<file path="config.mk">
export PLATFORM = ihp-sg13g2
export DESIGN_NAME = mac_receiver_flat
export DESIGN_NICKNAME = d
export VERILOG_FILES = /design/src/rtl/mac_receiver_if.sv /design/src/rtl/mac_receiver.sv /design/src/flat_wrapper.sv
export SDC_FILE = /design/constraint.sdc
export NUM_CORES = 1
export LEC_CHECK = 0
export BUFFER_PORTS_ARGS = -buffer_cell sg13g2_buf_1
export CORE_MARGIN = 20
export CORE_UTILIZATION = 25
export CTS_BUF_LIST = sg13g2_buf_4 sg13g2_buf_8
export CTS_CLUSTER_SIZE = 8
export DETAILED_ROUTE_END_ITERATION = 10
export MAX_ROUTING_LAYER = Metal4
export SYNTH_ARGS = -nofsm -noshare
export SYNTH_HDL_FRONTEND = slang
export SYNTH_SLANG_ARGS = --single-unit
</file>
<file path="constraint.sdc">
create_clock -name clk -period 2.2 [get_ports clk]
set_clock_uncertainty 0.2 [all_clocks]
set_input_delay 0.44 -clock clk [delete_from_list [all_inputs] [get_ports clk]]
set_output_delay 0.44 -clock clk [all_outputs]
set_load 0.01 [all_outputs]
</file>
<file path="src/rtl/mac_receiver_if.sv">
// mac_receiver_if: PHY receive stream, RX FIFO write port and per-frame status of the MAC receiver.
interface mac_receiver_if;
    logic [7:0]  rxd;
    logic        rxdv;
    logic        rxer;
    logic        fifo_full;
    logic        wr_en;
    logic [7:0]  wr_data;
    logic        frame_start;
    logic        frame_done;
    logic        frame_good;
    logic        crc_err;
    logic        len_err;
    logic        phy_err;
    logic [10:0] rx_len;
    logic [2:0]  mac_rx_state;
    modport slave (
        input  rxd, rxdv, rxer, fifo_full,
        output wr_en, wr_data, frame_start, frame_done, frame_good,
               crc_err, len_err, phy_err, rx_len, mac_rx_state
    );
    modport master (
        output rxd, rxdv, rxer, fifo_full,
        input  wr_en, wr_data, frame_start, frame_done, frame_good,
               crc_err, len_err, phy_err, rx_len, mac_rx_state
    );
endinterface

</file>
<file path="src/rtl/mac_receiver.sv">
// mac_receiver: Ethernet RX framer; strips preamble/SFD and writes DA..payload through a 4-byte
// delay line so the FCS never reaches the FIFO, then reports CRC/length/PHY status per frame.
module mac_receiver #(
    parameter int MIN_FRAME = 60,
    parameter int MAX_FRAME = 1514
) (
    input logic clk,
    input logic reset,
    mac_receiver_if.slave bus
);
    localparam logic [2:0] IDLE = 3'd0;
    localparam logic [2:0] PREAMBLE = 3'd1;
    localparam logic [2:0] DATA = 3'd2;
    localparam logic [2:0] CHECK = 3'd3;
    localparam logic [2:0] DROP = 3'd4;
    localparam logic [10:0] MIN_LEN = 11'(MIN_FRAME);
    localparam logic [10:0] MAX_LEN = 11'(MAX_FRAME);

    logic [2:0]  st;
    logic [31:0] dl;
    logic [31:0] crc;
    logic [31:0] crc_nxt;
    logic [31:0] crc_out;
    logic [2:0]  nv;
    logic [10:0] cnt;
    logic        tracked;
    logic        line_full;
    logic        crc_bad;
    logic        len_bad;

    function automatic logic [31:0] crc_byte(input logic [31:0] c, input logic [7:0] d);
        logic [31:0] r;
        r = c ^ {24'd0, d};
        for (int i = 0; i < 8; i++) r = r[0] ? (r >> 1) ^ 32'hEDB88320 : r >> 1;
        return r;
    endfunction

    // crc_out is byte-swapped so the first FCS byte on the wire lands in [31:24], like the delay line
    always_comb begin
        line_full = nv[2];
        crc_nxt = crc_byte(crc, dl[31:24]);
        crc_out = ~{crc[7:0], crc[15:8], crc[23:16], crc[31:24]};
        crc_bad = !line_full || dl != crc_out;
        len_bad = cnt < MIN_LEN || cnt > MAX_LEN;
    end

    assign bus.mac_rx_state = st;

    always_ff @(posedge clk) begin
        if (reset) begin
            st <= IDLE;
            dl <= '0;
            crc <= '1;
            nv <= '0;
            cnt <= '0;
            tracked <= 1'b0;
            bus.wr_en <= 1'b0;
            bus.wr_data <= '0;
            bus.frame_start <= 1'b0;
            bus.frame_done <= 1'b0;
            bus.frame_good <= 1'b0;
            bus.crc_err <= 1'b0;
            bus.len_err <= 1'b0;
            bus.phy_err <= 1'b0;
            bus.rx_len <= '0;
        end else begin
            bus.wr_en <= 1'b0;
            bus.frame_start <= 1'b0;
            bus.frame_done <= 1'b0;
            case (st)
                IDLE: begin
                    crc <= '1;
                    if (bus.rxdv && bus.rxd == 8'h55) st <= PREAMBLE;
                end
                PREAMBLE: begin
                    if (!bus.rxdv) st <= IDLE;
                    else if (bus.rxd == 8'hD5) begin
                        st <= DATA;
                        bus.frame_start <= 1'b1;
                        tracked <= 1'b1;
                        bus.frame_good <= 1'b0;
                        bus.crc_err <= 1'b0;
                        bus.len_err <= 1'b0;
                        bus.phy_err <= 1'b0;
                        bus.rx_len <= '0;
                        cnt <= '0;
                        dl <= '0;
                        nv <= '0;
                        crc <= '1;
                    end else if (bus.rxd != 8'h55) begin
                        st <= DROP;
                        tracked <= 1'b0;
                    end
                end
                DATA: begin
                    if (bus.rxer) begin
                        st <= DROP;
                        bus.phy_err <= 1'b1;
                    end else if (!bus.rxdv) st <= CHECK;
                    else if (line_full && bus.fifo_full) begin
                        st <= DROP;
                        bus.phy_err <= 1'b1;
                    end else if (line_full && cnt >= MAX_LEN) begin
                        st <= DROP;
                        bus.len_err <= 1'b1;
                    end else begin
                        dl <= {dl[23:0], bus.rxd};
                        if (line_full) begin
                            bus.wr_en <= 1'b1;
                            bus.wr_data <= dl[31:24];
                            crc <= crc_nxt;
                            cnt <= cnt + 11'(cnt != '1);
                        end else nv <= nv + 3'd1;
                    end
                end
                CHECK: begin
                    st <= IDLE;
                    tracked <= 1'b0;
                    bus.frame_done <= 1'b1;
                    bus.crc_err <= crc_bad;
                    bus.len_err <= len_bad;
                    bus.frame_good <= !(crc_bad || len_bad || bus.phy_err);
                    bus.rx_len <= cnt;
                end
                DROP: begin
                    if (!bus.rxdv) begin
                        st <= IDLE;
                        tracked <= 1'b0;
                        if (tracked) begin
                            bus.frame_done <= 1'b1;
                            bus.frame_good <= 1'b0;
                            bus.rx_len <= cnt;
                        end
                    end
                end
                default: st <= IDLE;
            endcase
        end
    end
endmodule

</file>
<file path="src/flat_wrapper.sv">
// flat-port wrapper written by rule: the top's interface ports become plain ports
module mac_receiver_flat 
#(
    parameter int MIN_FRAME = 60,
    parameter int MAX_FRAME = 1514
)
  (clk, reset, bus_rxd, bus_rxdv, bus_rxer, bus_fifo_full, bus_wr_en, bus_wr_data, bus_frame_start, bus_frame_done, bus_frame_good, bus_crc_err, bus_len_err, bus_phy_err, bus_rx_len, bus_mac_rx_state);
  mac_receiver_if bus_i ();
  input logic clk;
  input logic reset;
  input wire logic [$bits(bus_i.rxd)-1:0] bus_rxd;
  input wire logic [$bits(bus_i.rxdv)-1:0] bus_rxdv;
  input wire logic [$bits(bus_i.rxer)-1:0] bus_rxer;
  input wire logic [$bits(bus_i.fifo_full)-1:0] bus_fifo_full;
  output wire logic [$bits(bus_i.wr_en)-1:0] bus_wr_en;
  output wire logic [$bits(bus_i.wr_data)-1:0] bus_wr_data;
  output wire logic [$bits(bus_i.frame_start)-1:0] bus_frame_start;
  output wire logic [$bits(bus_i.frame_done)-1:0] bus_frame_done;
  output wire logic [$bits(bus_i.frame_good)-1:0] bus_frame_good;
  output wire logic [$bits(bus_i.crc_err)-1:0] bus_crc_err;
  output wire logic [$bits(bus_i.len_err)-1:0] bus_len_err;
  output wire logic [$bits(bus_i.phy_err)-1:0] bus_phy_err;
  output wire logic [$bits(bus_i.rx_len)-1:0] bus_rx_len;
  output wire logic [$bits(bus_i.mac_rx_state)-1:0] bus_mac_rx_state;
  assign bus_i.rxd = bus_rxd;
  assign bus_i.rxdv = bus_rxdv;
  assign bus_i.rxer = bus_rxer;
  assign bus_i.fifo_full = bus_fifo_full;
  assign bus_wr_en = bus_i.wr_en;
  assign bus_wr_data = bus_i.wr_data;
  assign bus_frame_start = bus_i.frame_start;
  assign bus_frame_done = bus_i.frame_done;
  assign bus_frame_good = bus_i.frame_good;
  assign bus_crc_err = bus_i.crc_err;
  assign bus_len_err = bus_i.len_err;
  assign bus_phy_err = bus_i.phy_err;
  assign bus_rx_len = bus_i.rx_len;
  assign bus_mac_rx_state = bus_i.mac_rx_state;
  mac_receiver #(.MIN_FRAME(MIN_FRAME), .MAX_FRAME(MAX_FRAME)) u_core (.clk(clk), .reset(reset), .bus(bus_i));
endmodule
</file>
; After elaboration in Yosys (flattened, before gate mapping)
; Cells that the tools add are included.
[totals]
register_bits = 108
inputBits = 13
out_inout_bits = 29
wordCells = 168
[op_classes]
n_addsub = 2
order_cmp = 3
eq_ne = 26
mux = 77
bitwise_logic = 16
reduce_logical = 28
[ops]
columns = operator, count
row1 = 2-to-1 mux 32 bit, 21
row2 = inverter 13 -> 14 bit, 8
row3 = 2-to-1 mux 11 bit, 9
row4 = one-hot mux 32 bit (3 select lines), 1
row5 = one-hot mux 32 bit (2 select lines), 1
row6 = 2-to-1 mux 3 bit, 16
row7 = one-hot mux 11 bit (3 select lines), 1
row8 = != test 32 bit, 1
row9 = inverter 32 bit, 1
row10 = bitwise XOR 32 x 8 -> 32 bit, 1
row11 = AND reduction 8 bit, 3
row12 = one-hot mux 11 bit (2 select lines), 1
row13 = 2-to-1 mux 1 bit, 19
row14 = "!= test 2 bit, second input constant", 7
row15 = AND reduction 7 bit, 2
row16 = one-hot mux 3 bit (4 select lines), 1
row17 = adder 11 x 1 -> 11 bit, 1
row18 = ">= comparator 11 bit, second input constant", 1
row19 = "> comparator 11 bit, second input constant", 1
row20 = "less-than comparator 11 x 6 -> 1 bit, second input constant", 1
row21 = "!= test 11 bit, second input constant", 1
row22 = "!= test 2 x 1 -> 1 bit, second input constant", 5
row23 = AND reduction 5 bit, 2
row24 = one-hot mux 1 bit (3 select lines), 3
row25 = other kinds (26), 44

; Longest topological paths before layout
; Gate-level depths: netlist (run 1).
[logic_depth]
word_depth = 23
depth_mapped = 11
depth_no_buf = 6

; Least setup slack after synthesis (run 1)
; Ideal clock, no wire load.
[synth_timing]
kind = in2reg
start = input bus_rxdv
end = register u_core.cnt[2]
setup_ps = 130
arrival_time_ps = 1530
t_required_ps = 1870
slack_ps = 341
path_stages = 11
cell_sequence = buf_8 -> nor2b_1 -> and2_1 -> nand3_1 -> buf_1 -> a221oi_1 -> buf_2 -> buf_8 -> buf_4 -> nand3_1 -> a21oi_1
[synth_via]
elab_chain_len = 2
elab_cells_between_ends = 3
cone_classes = eq/ne (2) / reduce/logical (1)
[synth_rtl]
columns = element, line
row1 = from (decl), flat_wrapper.sv:12  ; input wire logic [$bits(bus_i.rxdv)-1:0] bus_rxdv;
row2 = != test 2 bit (no line), -
row3 = AND reduction 8 bit (no line) (*), -
row4 = to (signal assigned), mac_receiver.sv:112  ; cnt <= cnt + 11'(cnt != '1);
row5 = to (decl), mac_receiver.sv:25  ; logic [10:0] cnt;
; Mark *: on every way between the ends. The rest lies on a longest branch, timed or not.
; A chain may end at the register's enable or synchronous reset.

; Worst setup path after layout (run 1)
[layout_timing]
start = input bus_rxd[4]
end = register u_core.dl[20]
[layout_via]
elab_chain_len = 3
[layout_rtl]
columns = element, line
row1 = from (decl), flat_wrapper.sv:11  ; input wire logic [$bits(bus_i.rxd)-1:0] bus_rxd;
row2 = == test 8 bit, mac_receiver.sv:77  ; else if (bus.rxd == 8'hD5) begin
row3 = != test 2 x 1 -> 1 bit (no line), -
row4 = AND reduction 7 bit (no line), -
row5 = to (signal assigned), mac_receiver.sv:107  ; dl <= {dl[23:0], bus.rxd};
row6 = to (decl), mac_receiver.sv:20  ; logic [31:0] dl;
; Every way passes these cells.

==> results of run 1 <==
## worst max-delay path, stage by stage
cell      delay (ns)
buf_1           0.09
nand2b_1        0.09
nor4_2          0.23
nand3_1         0.13
buf_2           0.10
a221oi_1        0.17
buf_2           0.14
buf_2           0.12
buf_8           0.09
buf_1           0.14
nand3_1         0.12
a21oi_1         0.10
## flip-flops by register name, indices dropped and copies added, names as in the netlist
signal,flops
u_core.dl,32
u_core.bus.rx_len,11
u_core.bus.len_err,1
u_core.bus.frame_good,1
u_core.bus.phy_err,1
u_core.bus.frame_start,1
u_core.tracked,1
u_core.bus.wr_data,8
u_core.cnt,11
u_core.bus.wr_en,1
u_core.bus.mac_rx_state,3
u_core.crc,32
u_core.bus.frame_done,1
u_core.bus.crc_err,1
u_core.nv,3
## power breakdown
group | switching [mW] | total (mW) | internal [mW]
Combinational | 0.209 | 0.374 | 0.165
Clock | 0.472 | 1.04 | 0.569
Sequential | 0.0149 | 2.62 | 2.60
## synth_stat cells, drive strengths merged, types with 2 or more instances
master,number,area (um^2)
nand2,43,312
a21oi,69,626
nand4,7,76.2
and2,16,145
buf,53,506
xor2,24,348
a22oi,3,32.5
nand3,68,617
mux2,6,109
a21o,11,140
or2,5,45.4
nor2b,6,54.4
nor2,46,334
nor4,12,131
and3,20,254
dfrbpq,108,5290
nand2b,49,445
a221oi,8,116
or4,2,29.0
o21ai,44,399
xnor2,72,1050
inv,11,59.9
nor3,12,109
## layout make-up
| cell class | instances | share of cell area, % |
|---|---|---|
| multi-input cells | 526 | 41.1 |
| flip-flops and latches | 108 | 40.2 |
| repair buffers | 133 | 9.08 |
| tie cells | 108 | 5.95 |
| clock buffers | 17 | 3.04 |
| inverters | 11 | 0.455 |
| clock inverters | 4 | 0.165 |
## kinds of logic (layout without fill, tap and decap cells)
logic type	after synthesis	count (layout)	synth area share, %
simple gates	289	289	23.0
compound gates	135	135	11.7
flops	108	108	46.9
xor+xnor	96	96	12.4
buf+inv	64	165	5.02
mux	6	6	0.966
other cells	1	108	0.0644
## final timing paths
check | depth (start not counted) | end | slack, ns
hold / removal | 2 | u_core.bus.rx_len[5] | 0.09
setup / recovery | 12 | u_core.dl[20] | 0.15
setup reg to reg | 6 | u_core.crc[17] | 0.22
hold reg to reg | 2 | u_core.bus.rx_len[5] | 0.09
## routing by layer
layer / vias to the layer above / share of wire, % / track usage, %
Metal1: 2782 / - / -
Metal2: 2339 / 51 / 11.1
Metal3: 95 / 47 / 8.15
Metal4: 0 / 1.7 / 0.0813
Metal5: - / 0 / -
## cell usage in the layout (no fill, tap or decap), types with 5 or more instances in the layout
cell type	count
and3_1	20
a21o_1	11
and2_1	16
nor3_1	12
nor2_1	46
a221oi_1	8
nand2_1	43
nor2b_1	6
a21oi_1	69
nor4_1	11
o21ai_1	44
inv_1	15
nand4_1	7
xnor2_1	72
nand3_1	68
dfrbpq_1	108
xor2_1	24
buf_2	13
or2_1	5
buf_8	26
mux2_1	6
buf_1	107
nand2b_1	49
tiehi	108
## what timing repair did
item                       4_1_cts  5_1_grt
resized for setup                1        0
setup endpoints to repair        4        4
pin swaps                        0        1
setup buffers                    0        1
==> flow_metrics.env, run 1 <==
export IMPL_status="finished with violations"
export IMPL_violations="fanout limit"
export IMPL_syn_inst=699
export IMPL_drv_fanout=1
export IMPL_rsz0062_at_grt="no"
export IMPL_drc_errors=0
export IMPL_clock_sinks=108
export IMPL_nets=918
export IMPL_yosysSeqAreaShare_pct=46.9
export IMPL_routed_wl_um=22500
export IMPL_numPortBuffers=41
export IMPL_tap_cell_count=0
export IMPL_final_layout_size_suffix_gt1_share_pct=4.85
export IMPL_dpl_cell_area_mm2=0.0127
export IMPL_numCtsBuffers=17
export IMPL_p_leak_nw=1980
export IMPL_power_density_mw_per_mm2=306
export IMPL_fmax_ghz=0.487
export IMPL_cts_hold_buffers=0
export IMPL_grt_pass1_wl_um=36100
export IMPL_dpl_worst_slack_ns=-0.321
export IMPL_cp_max_fo=8
export IMPL_ys_types=30
export IMPL_syn_avg_cell_area_um2=16.1
export IMPL_cp_startpoint="bus_rxd[4]"
export IMPL_drt_vias_per_instance=5.75
export IMPL_path_class="input pin to flop"
export IMPL_grt_max_degree=17
export IMPL_slew_limit_headroom_pct=79.8
export IMPL_cap_violations=0
export IMPL_drt_initial_drc_count=227
export IMPL_cts_tree="built"
export IMPL_drtAntennaViolNets=0
export IMPL_clk_path_buf_depth=2
export IMPL_synthFlopType="dfrbpq_1"
export IMPL_core_area_mm2=0.0441
export IMPL_r2r_start="u_core.dl[24]"
export IMPL_clk_pin_slew_ns=0.03
export IMPL_fin_ws_ns=0.147
export IMPL_antenna_found_initial=0
export IMPL_clock_latency_ns=0.23
export IMPL_postLayoutCellArea_mm2=0.0132
export IMPL_gp_congestion=0.631
export IMPL_cp_required_ns=2.10
export IMPL_syn_cell_area_mm2=0.0113
export IMPL_seqCellArea_mm2=0.00529
export IMPL_wl_per_cell_um=24.8
export IMPL_p_total_mw=4.03
export IMPL_hold_viol=0
export IMPL_metal2Wirelength_um=11400
export IMPL_worstMarginPinSlew_ns=0.506
export IMPL_startpoint_type="input pin"
export IMPL_min_period_over_period_pct=93.3
export IMPL_fin_hold_ws_ns=0.0909
export IMPL_fill_cells=2985
export IMPL_dr_wl_metal4_um=380
export IMPL_htreeDepth=4
export IMPL_num_vias=5216
export IMPL_diodes=0
export IMPL_dieArea_mm2=0.0637
export IMPL_die_w_um=252
export IMPL_grtUsageTotal_pct=6.60
export IMPL_min_from="u_core.bus.rx_len[5]"
export IMPL_cp_end_kind="flop"
export IMPL_fin_util_pct=29.9
export IMPL_fin_cells=907
export IMPL_min_period_ns=2.05
export IMPL_ir_worst_vdd_uv=5220
export IMPL_hold_path_class="flop to flop"
export IMPL_dp_cells=885
export IMPL_cts_root_buf="buf_8"
export IMPL_multiInputGateArea_mm2=0.00542
export IMPL_routed_wl_metal3_um=10700
export IMPL_setup_tns_ns=0
export IMPL_grt_pass1_vias=5500
export IMPL_io_pins=42
export IMPL_rows=55
export IMPL_synth_seq_cells=108
export IMPL_setup_viol=0
export IMPL_floorplan_initialDensity_pct=25.6
export IMPL_cp_arrival_ns=1.95
export IMPL_slew_violations=0
export IMPL_grt_overflow=0
export IMPL_chipHeight_um=252
export IMPL_area_delta_synth_final_pct=16.9
export IMPL_dp_hpwl_um=18000
export IMPL_dr_pass1_iters=4
export IMPL_yosysWarnings=1
Note: power is estimated with default switching activity, not from simulation.
==> run 2, diff against run 1 <==
--- a/config.mk
+++ b/config.mk
@@ -5,6 +5,7 @@
 export SDC_FILE = /design/constraint.sdc
 export NUM_CORES = 1
 export LEC_CHECK = 0
+export ABC_AREA = 1
 export BUFFER_PORTS_ARGS = -buffer_cell sg13g2_buf_1
 export CORE_MARGIN = 20
 export CORE_UTILIZATION = 25
==> flow_metrics.env, run 2 <==
export IMPL_status="finished with violations"
export IMPL_violations="fanout limit"
export IMPL_diodes=0
export IMPL_drtAntennaViolNets=0
export IMPL_layout_commonest_cell="nand2_1"
export IMPL_setup_tns_ns=0
export IMPL_post_cts_setup_buffers=0
export IMPL_grt_pass1_vias=5618
export IMPL_numPortBuffers=41
export IMPL_slew_limit_headroom_pct=80.2
export IMPL_numCtsBuffers=17
export IMPL_syn_avg_cell_area_um2=14.7
export IMPL_syn_cell_area_mm2=0.0115
export IMPL_grtUsageTotal_pct=6.70
export IMPL_cap_violations=0
export IMPL_cp_arrival_ns=1.75
export IMPL_grt_max_degree=17
export IMPL_slew_violations=0
export IMPL_dr_wl_metal4_um=451
export IMPL_wl_per_cell_um=23.7
export IMPL_critical_path_max_stage_delay_ns=0.34
export IMPL_top_regs="u_core.crc x32, u_core.dl x32"
export IMPL_min_period_over_period_pct=84.1
export IMPL_cts_tree="built"
export IMPL_p_leak_nw=2060
export IMPL_fill_cells=3120
export IMPL_metal2Wirelength_um=11600
export IMPL_final_layout_size_suffix_gt1_share_pct=3.97
export IMPL_core_area_mm2=0.0454
export IMPL_cp_slowest_cell="nor3_1"
export IMPL_yosys_top_cells_area="dfrbpq_1, a21oi_1, nand2_1"
export IMPL_grt_overflow=0
export IMPL_synthTopCellsByCount="nand2_1, a21oi_1, dfrbpq_1, nand3_1, xnor2_1"
export IMPL_synth_most_common_cell="nand2_1"
export IMPL_rsz0062_at_grt="no"
export IMPL_nets=993
export IMPL_clock_latency_ns=0.24
export IMPL_hold_viol=0
export IMPL_final_cell_mix="nand2_1, a21oi_1, dfrbpq_1, tiehi, buf_1"
export IMPL_clk_pin_slew_ns=0.03
export IMPL_synthFlopType="dfrbpq_1"
export IMPL_floorplan_initialDensity_pct=25.4
export IMPL_drv_fanout=1
export IMPL_cp_max_fo=8
export IMPL_path_class="flop to flop"
export IMPL_ir_worst_vdd_uv=26300
export IMPL_fin_util_pct=28.7
export IMPL_chipHeight_um=255
export IMPL_min_period_ns=1.85
export IMPL_io_pins=42
export IMPL_cts_root_buf="buf_8"
export IMPL_synth_seq_cells=108
export IMPL_setup_viol=0
export IMPL_clk_path_buf_depth=2
export IMPL_area_delta_synth_final_pct=13.0
export IMPL_worstMarginPinSlew_ns=0.495
export IMPL_routed_wl_metal3_um=11100
export IMPL_num_vias=5520
export IMPL_dp_hpwl_um=18700
export IMPL_tap_cell_count=0
export IMPL_rows=56
export IMPL_dieArea_mm2=0.0650
export IMPL_hold_path_class="flop to flop"
export IMPL_gp_congestion=0.611
export IMPL_cts_hold_buffers=0
export IMPL_cp_required_ns=2.10
export IMPL_routed_wl_um=23200
export IMPL_ctsResizeCount=0
export IMPL_htreeDepth=4
export IMPL_power_density_mw_per_mm2=506
export IMPL_startpoint_type="flop"
export IMPL_antenna_found_initial=0
export IMPL_dr_pass1_iters=4
export IMPL_cp_end_kind="flop"
export IMPL_fmax_ghz=0.541
export IMPL_ys_types=30
export IMPL_drc_errors=0
export IMPL_yosysWarnings=1
export IMPL_yosys_area_top_type="dfrbpq_1"
export IMPL_die_w_um=255
export IMPL_yosysSeqAreaShare_pct=45.8
export IMPL_grt_pass1_wl_um=36600
export IMPL_clock_sinks=108
export IMPL_cp_cell_sequence="inv_1, nor3_2, nand3_1, nand2b_1, nor3_1, buf_8, o21ai_1, a21oi_1"
export IMPL_drt_vias_per_instance=5.62
export IMPL_syn_inst=787
export IMPL_drt_initial_drc_count=245
export IMPL_synth_top_area_share_pct=45.8
run 2: changes by cell type after synthesis, moves of 9 or more:
cell | before | now
a21oi_1 | 69 | 110
xnor2_1 | 72 | 62
a21o_1 | 11 | 1
nand2_1 | 43 | 134
and3_1 | 20 | 1
o21ai_1 | 44 | 61
nor3_1 | 12 | 29
and2_1 | 16 | 4
xor2_1 | 24 | 12
nor4_1 | 12 | 3
nand2b_1 | 49 | 7
buf_1 | 30 | 21
inv_1 | 11 | 49
run 2: cell type report:
| class | instances | area, um^2 | share of cell area (%) |
|---|---|---|---|
| Multi-Input combinational cell | 576 | 5340 | 40.9 |
| Sequential cell | 108 | 5290 | 40.6 |
| Timing Repair Buffer | 115 | 898 | 6.88 |
| Tie cell | 108 | 784 | 6.01 |
| Clock buffer | 17 | 401 | 3.07 |
| Inverter | 54 | 310 | 2.38 |
| Clock inverter | 4 | 21.8 | 0.167 |
run 2: layer usage:
layer	GRT usage (%)	share of wire, %	vias up
Metal1	-	-	2959
Metal2	11.2	50	2456
Metal3	8.36	48	105
Metal4	0.0402	1.9	0
Metal5	-	0	-
run 2: kinds of logic after synthesis:
group                     count (synthesis)  share of synthesized area [%]
and+or+nand+nor                         329                           23.3
AOI/OAI and AO/OA                       173                           13.6
DFF                                     108                           45.8
buffers and inverters                   102                           7.86
xor gates and xnor gates                 74                           9.30
other                                     1                         0.0629
run 2: path summary, 6_finish.rpt:
path,to,cells past startpoint,from,slack (ns)
worst max-delay path,u_core.bus.wr_data[3],8,u_core.bus.mac_rx_state[1],0.35
worst min-delay path,u_core.bus.rx_len[10],2,u_core.bus.rx_len[10],0.11
worst max register to register,u_core.bus.wr_data[3],8,u_core.bus.mac_rx_state[1],0.35
worst min register to register,u_core.bus.rx_len[10],2,u_core.bus.rx_len[10],0.11
run 2: worst max-delay path, delay by kind of cell, from the launching register on:
family	cells	cell delay, ns
DFF	1	0.23
buffers and inverters	2	0.30
AOI/OAI and AO/OA	2	0.16
and+or+nand+nor	4	0.83
run 2: report_power, final:
part | switching (mW) | internal [mW]
Combinational | 1.52 | 0.891
Clock | 0.479 | 0.569
Sequential | 0.147 | 2.99
Total | 2.15 | 4.45
run 2: through the flow:
step / setup slack, ns / cells / power [mW] / hold slack (ns) / cell area (um^2)
2_1_floorplan: 0.532 / 894 / 5.06 / 0.0832 / 12300
3_3_place_gp: 0.184 / 961 / 5.51 / 0.0984 / 12600
3_5_place_dp: 0.141 / 961 / 5.55 / 0.0984 / 12600
4_1_cts: 0.363 / 982 / 6.61 / 0.111 / 13000
5_1_grt: 0.191 / 982 / 7.00 / 0.125 / 13000
6_report: 0.350 / 982 / 6.60 / 0.109 / 13000
==> run 3, diff against run 2 <==
==> constraint.sdc (replaced) <==
create_clock -name clk -period 1.5 [get_ports clk]
set_clock_uncertainty 0.2 [all_clocks]
set_input_delay 0.3 -clock clk [delete_from_list [all_inputs] [get_ports clk]]
set_output_delay 0.3 -clock clk [all_outputs]
set_load 0.01 [all_outputs]
==> flow_metrics.env, run 3 (synthesis results as in run 2) <==
export IMPL_drtAntennaViolNets=0
export IMPL_cpLargestDelayFamily="simple AND/OR/NAND/NOR gates"
export IMPL_dr_pass1_iters=4
export IMPL_chipHeight_um=255
export IMPL_clock_latency_ns=0.24
export IMPL_hold_viol=0
export IMPL_grt_overflow=0
export IMPL_postLayoutCellArea_mm2=0.0158
export IMPL_fin_util_pct=34.8
export IMPL_fmax_ghz=0.627
export IMPL_dr_wl_metal4_um=1200
export IMPL_violations="fanout limit, setup timing"
export IMPL_grt_pass1_wl_um=40400
export IMPL_area_delta_synth_final_pct=36.9
export IMPL_clk_pin_slew_ns=0.04
export IMPL_routed_wl_um=26000
export IMPL_cap_violations=0
export IMPL_hold_path_class="flop to flop"
export IMPL_worstMarginPinSlew_ns=0.239
export IMPL_cts_root_buf="buf_8"
export IMPL_cp_max_fo=6
export IMPL_final_cell_mix="buf_1, nand2_1, tiehi, dfrbpq_1, a21oi_1"
export IMPL_layout_commonest_cell="buf_1"
export IMPL_critical_path_max_stage_delay_ns=0.20
export IMPL_power_density_mw_per_mm2=772
export IMPL_drt_vias_per_instance=5.45
export IMPL_htreeDepth=4
export IMPL_cp_required_ns=1.41
export IMPL_grt_pass1_vias=6344
export IMPL_io_pins=42
export IMPL_routed_wl_metal3_um=11900
export IMPL_diodes=0
export IMPL_fill_cells=2986
export IMPL_tap_cell_count=0
export IMPL_numCtsBuffers=17
export IMPL_final_layout_size_suffix_gt1_share_pct=21.2
export IMPL_fin_hold_ws_ns=0.0999
export IMPL_drv_fanout=1
export IMPL_ir_worst_vdd_uv=18200
export IMPL_cp_slowest_cell="dfrbpq_2"
export IMPL_status="finished with violations"
export IMPL_grtUsageTotal_pct=7.34
export IMPL_gp_congestion=0.611
export IMPL_antenna_found_initial=0
export IMPL_path_buf_inv=4
export IMPL_cp_cell_sequence="buf_8, a21oi_2, inv_1, nor3_2, nand3_1, nor2_1, buf_2, buf_8, nand3_1, a21oi_1"
export IMPL_metal2Wirelength_um=13000
export IMPL_drt_initial_drc_count=309
export IMPL_dpl_cell_area_mm2=0.0139
export IMPL_cp_arrival_ns=1.50
export IMPL_setup_viol=69
export IMPL_clock_sinks=108
export IMPL_cp_end_kind="flop"
export IMPL_slew_limit_headroom_pct=90.5
export IMPL_dpl_worst_slack_ns=-0.256
export IMPL_setup_tns_ns=-2.13
export IMPL_startpoint_type="flop"
export IMPL_rsz0062_at_grt="yes"
export IMPL_slew_violations=0
export IMPL_floorplan_initialDensity_pct=25.4
export IMPL_dieArea_mm2=0.0650
export IMPL_dp_hpwl_um=19800
export IMPL_wl_per_cell_um=22.5
export IMPL_cts_tree="built"
export IMPL_min_period_over_period_pct=106
export IMPL_p_leak_nw=1930
export IMPL_nets=1169
export IMPL_drc_errors=0
export IMPL_top_regs="u_core.crc x32, u_core.dl x32"
export IMPL_die_w_um=255
export IMPL_num_vias=6315
export IMPL_core_area_mm2=0.0454
export IMPL_fin_ws_ns=-0.0937
export IMPL_path_class="flop to flop"
export IMPL_grt_max_degree=17
export IMPL_rows=56
export IMPL_numPortBuffers=41
export IMPL_clk_path_buf_depth=2
export IMPL_min_period_ns=1.59
run 3: changes by cell type in the layout (fill, tap and decap cells not counted), sizes merged:
cell,change
buf,+176
run 3: worst paths after layout:
path / from / to / slack, ns / cells past startpoint
setup / recovery: u_core.bus.mac_rx_state[1] / u_core.dl[24] / -0.09 / 10
hold / removal: u_core.bus.rx_len[4] / u_core.bus.rx_len[4] / 0.1 / 2
setup reg to reg: u_core.bus.mac_rx_state[1] / u_core.dl[24] / -0.09 / 10
hold reg to reg: u_core.bus.rx_len[4] / u_core.bus.rx_len[4] / 0.1 / 2
run 3: where the power goes:
group | total [mW] | switching, mW | internal [mW]
logic | 6.04 | 2.92 | 3.13
registers | 4.61 | 0.213 | 4.39
clock network | 1.56 | 0.719 | 0.836
run 3: metrics by stage:
stage                     instances  total power [mW]
after floorplan                 894              7.43
after global placement         1083              8.91
after detailed placement       1083              8.94
after CTS                      1138              10.8
after global routing           1158              12.9
final                          1158              12.2
run 3: repair_timing:
action                                  in CTS  in global routing
hold buffers                                 0                  0
endpoints found under the setup margin     100                107
gates resized for setup                     41                157
pin swaps                                   18                 54
setup buffers                               36                 27
run 3: tightest hold or removal path, stage by stage, from the launching register on:
cell and delay [ns]:
dfrbpq_1 0.18, nor2_2 0.05, nor3_1 0.03
run 3: per-layer routing:
layer	vias to the layer above	GRT usage, %	part of all wire, %
Metal2	2791	12.4	50
Metal5	-	-	0
Metal4	0	0.0803	4.6
Metal1	3319	-	-
Metal3	205	9.06	46
run 3: layout make-up:
cell class / instances / area, um^2 / area share [%]
clock buffer: 17 / 401 / 2.54
multi-input combinational: 576 / 5880 / 37.2
inverter: 54 / 348 / 2.20
tie: 108 / 784 / 4.96
clock inverter: 4 / 21.8 / 0.138
sequential: 108 / 5310 / 33.6
timing repair buffer: 291 / 3070 / 19.4
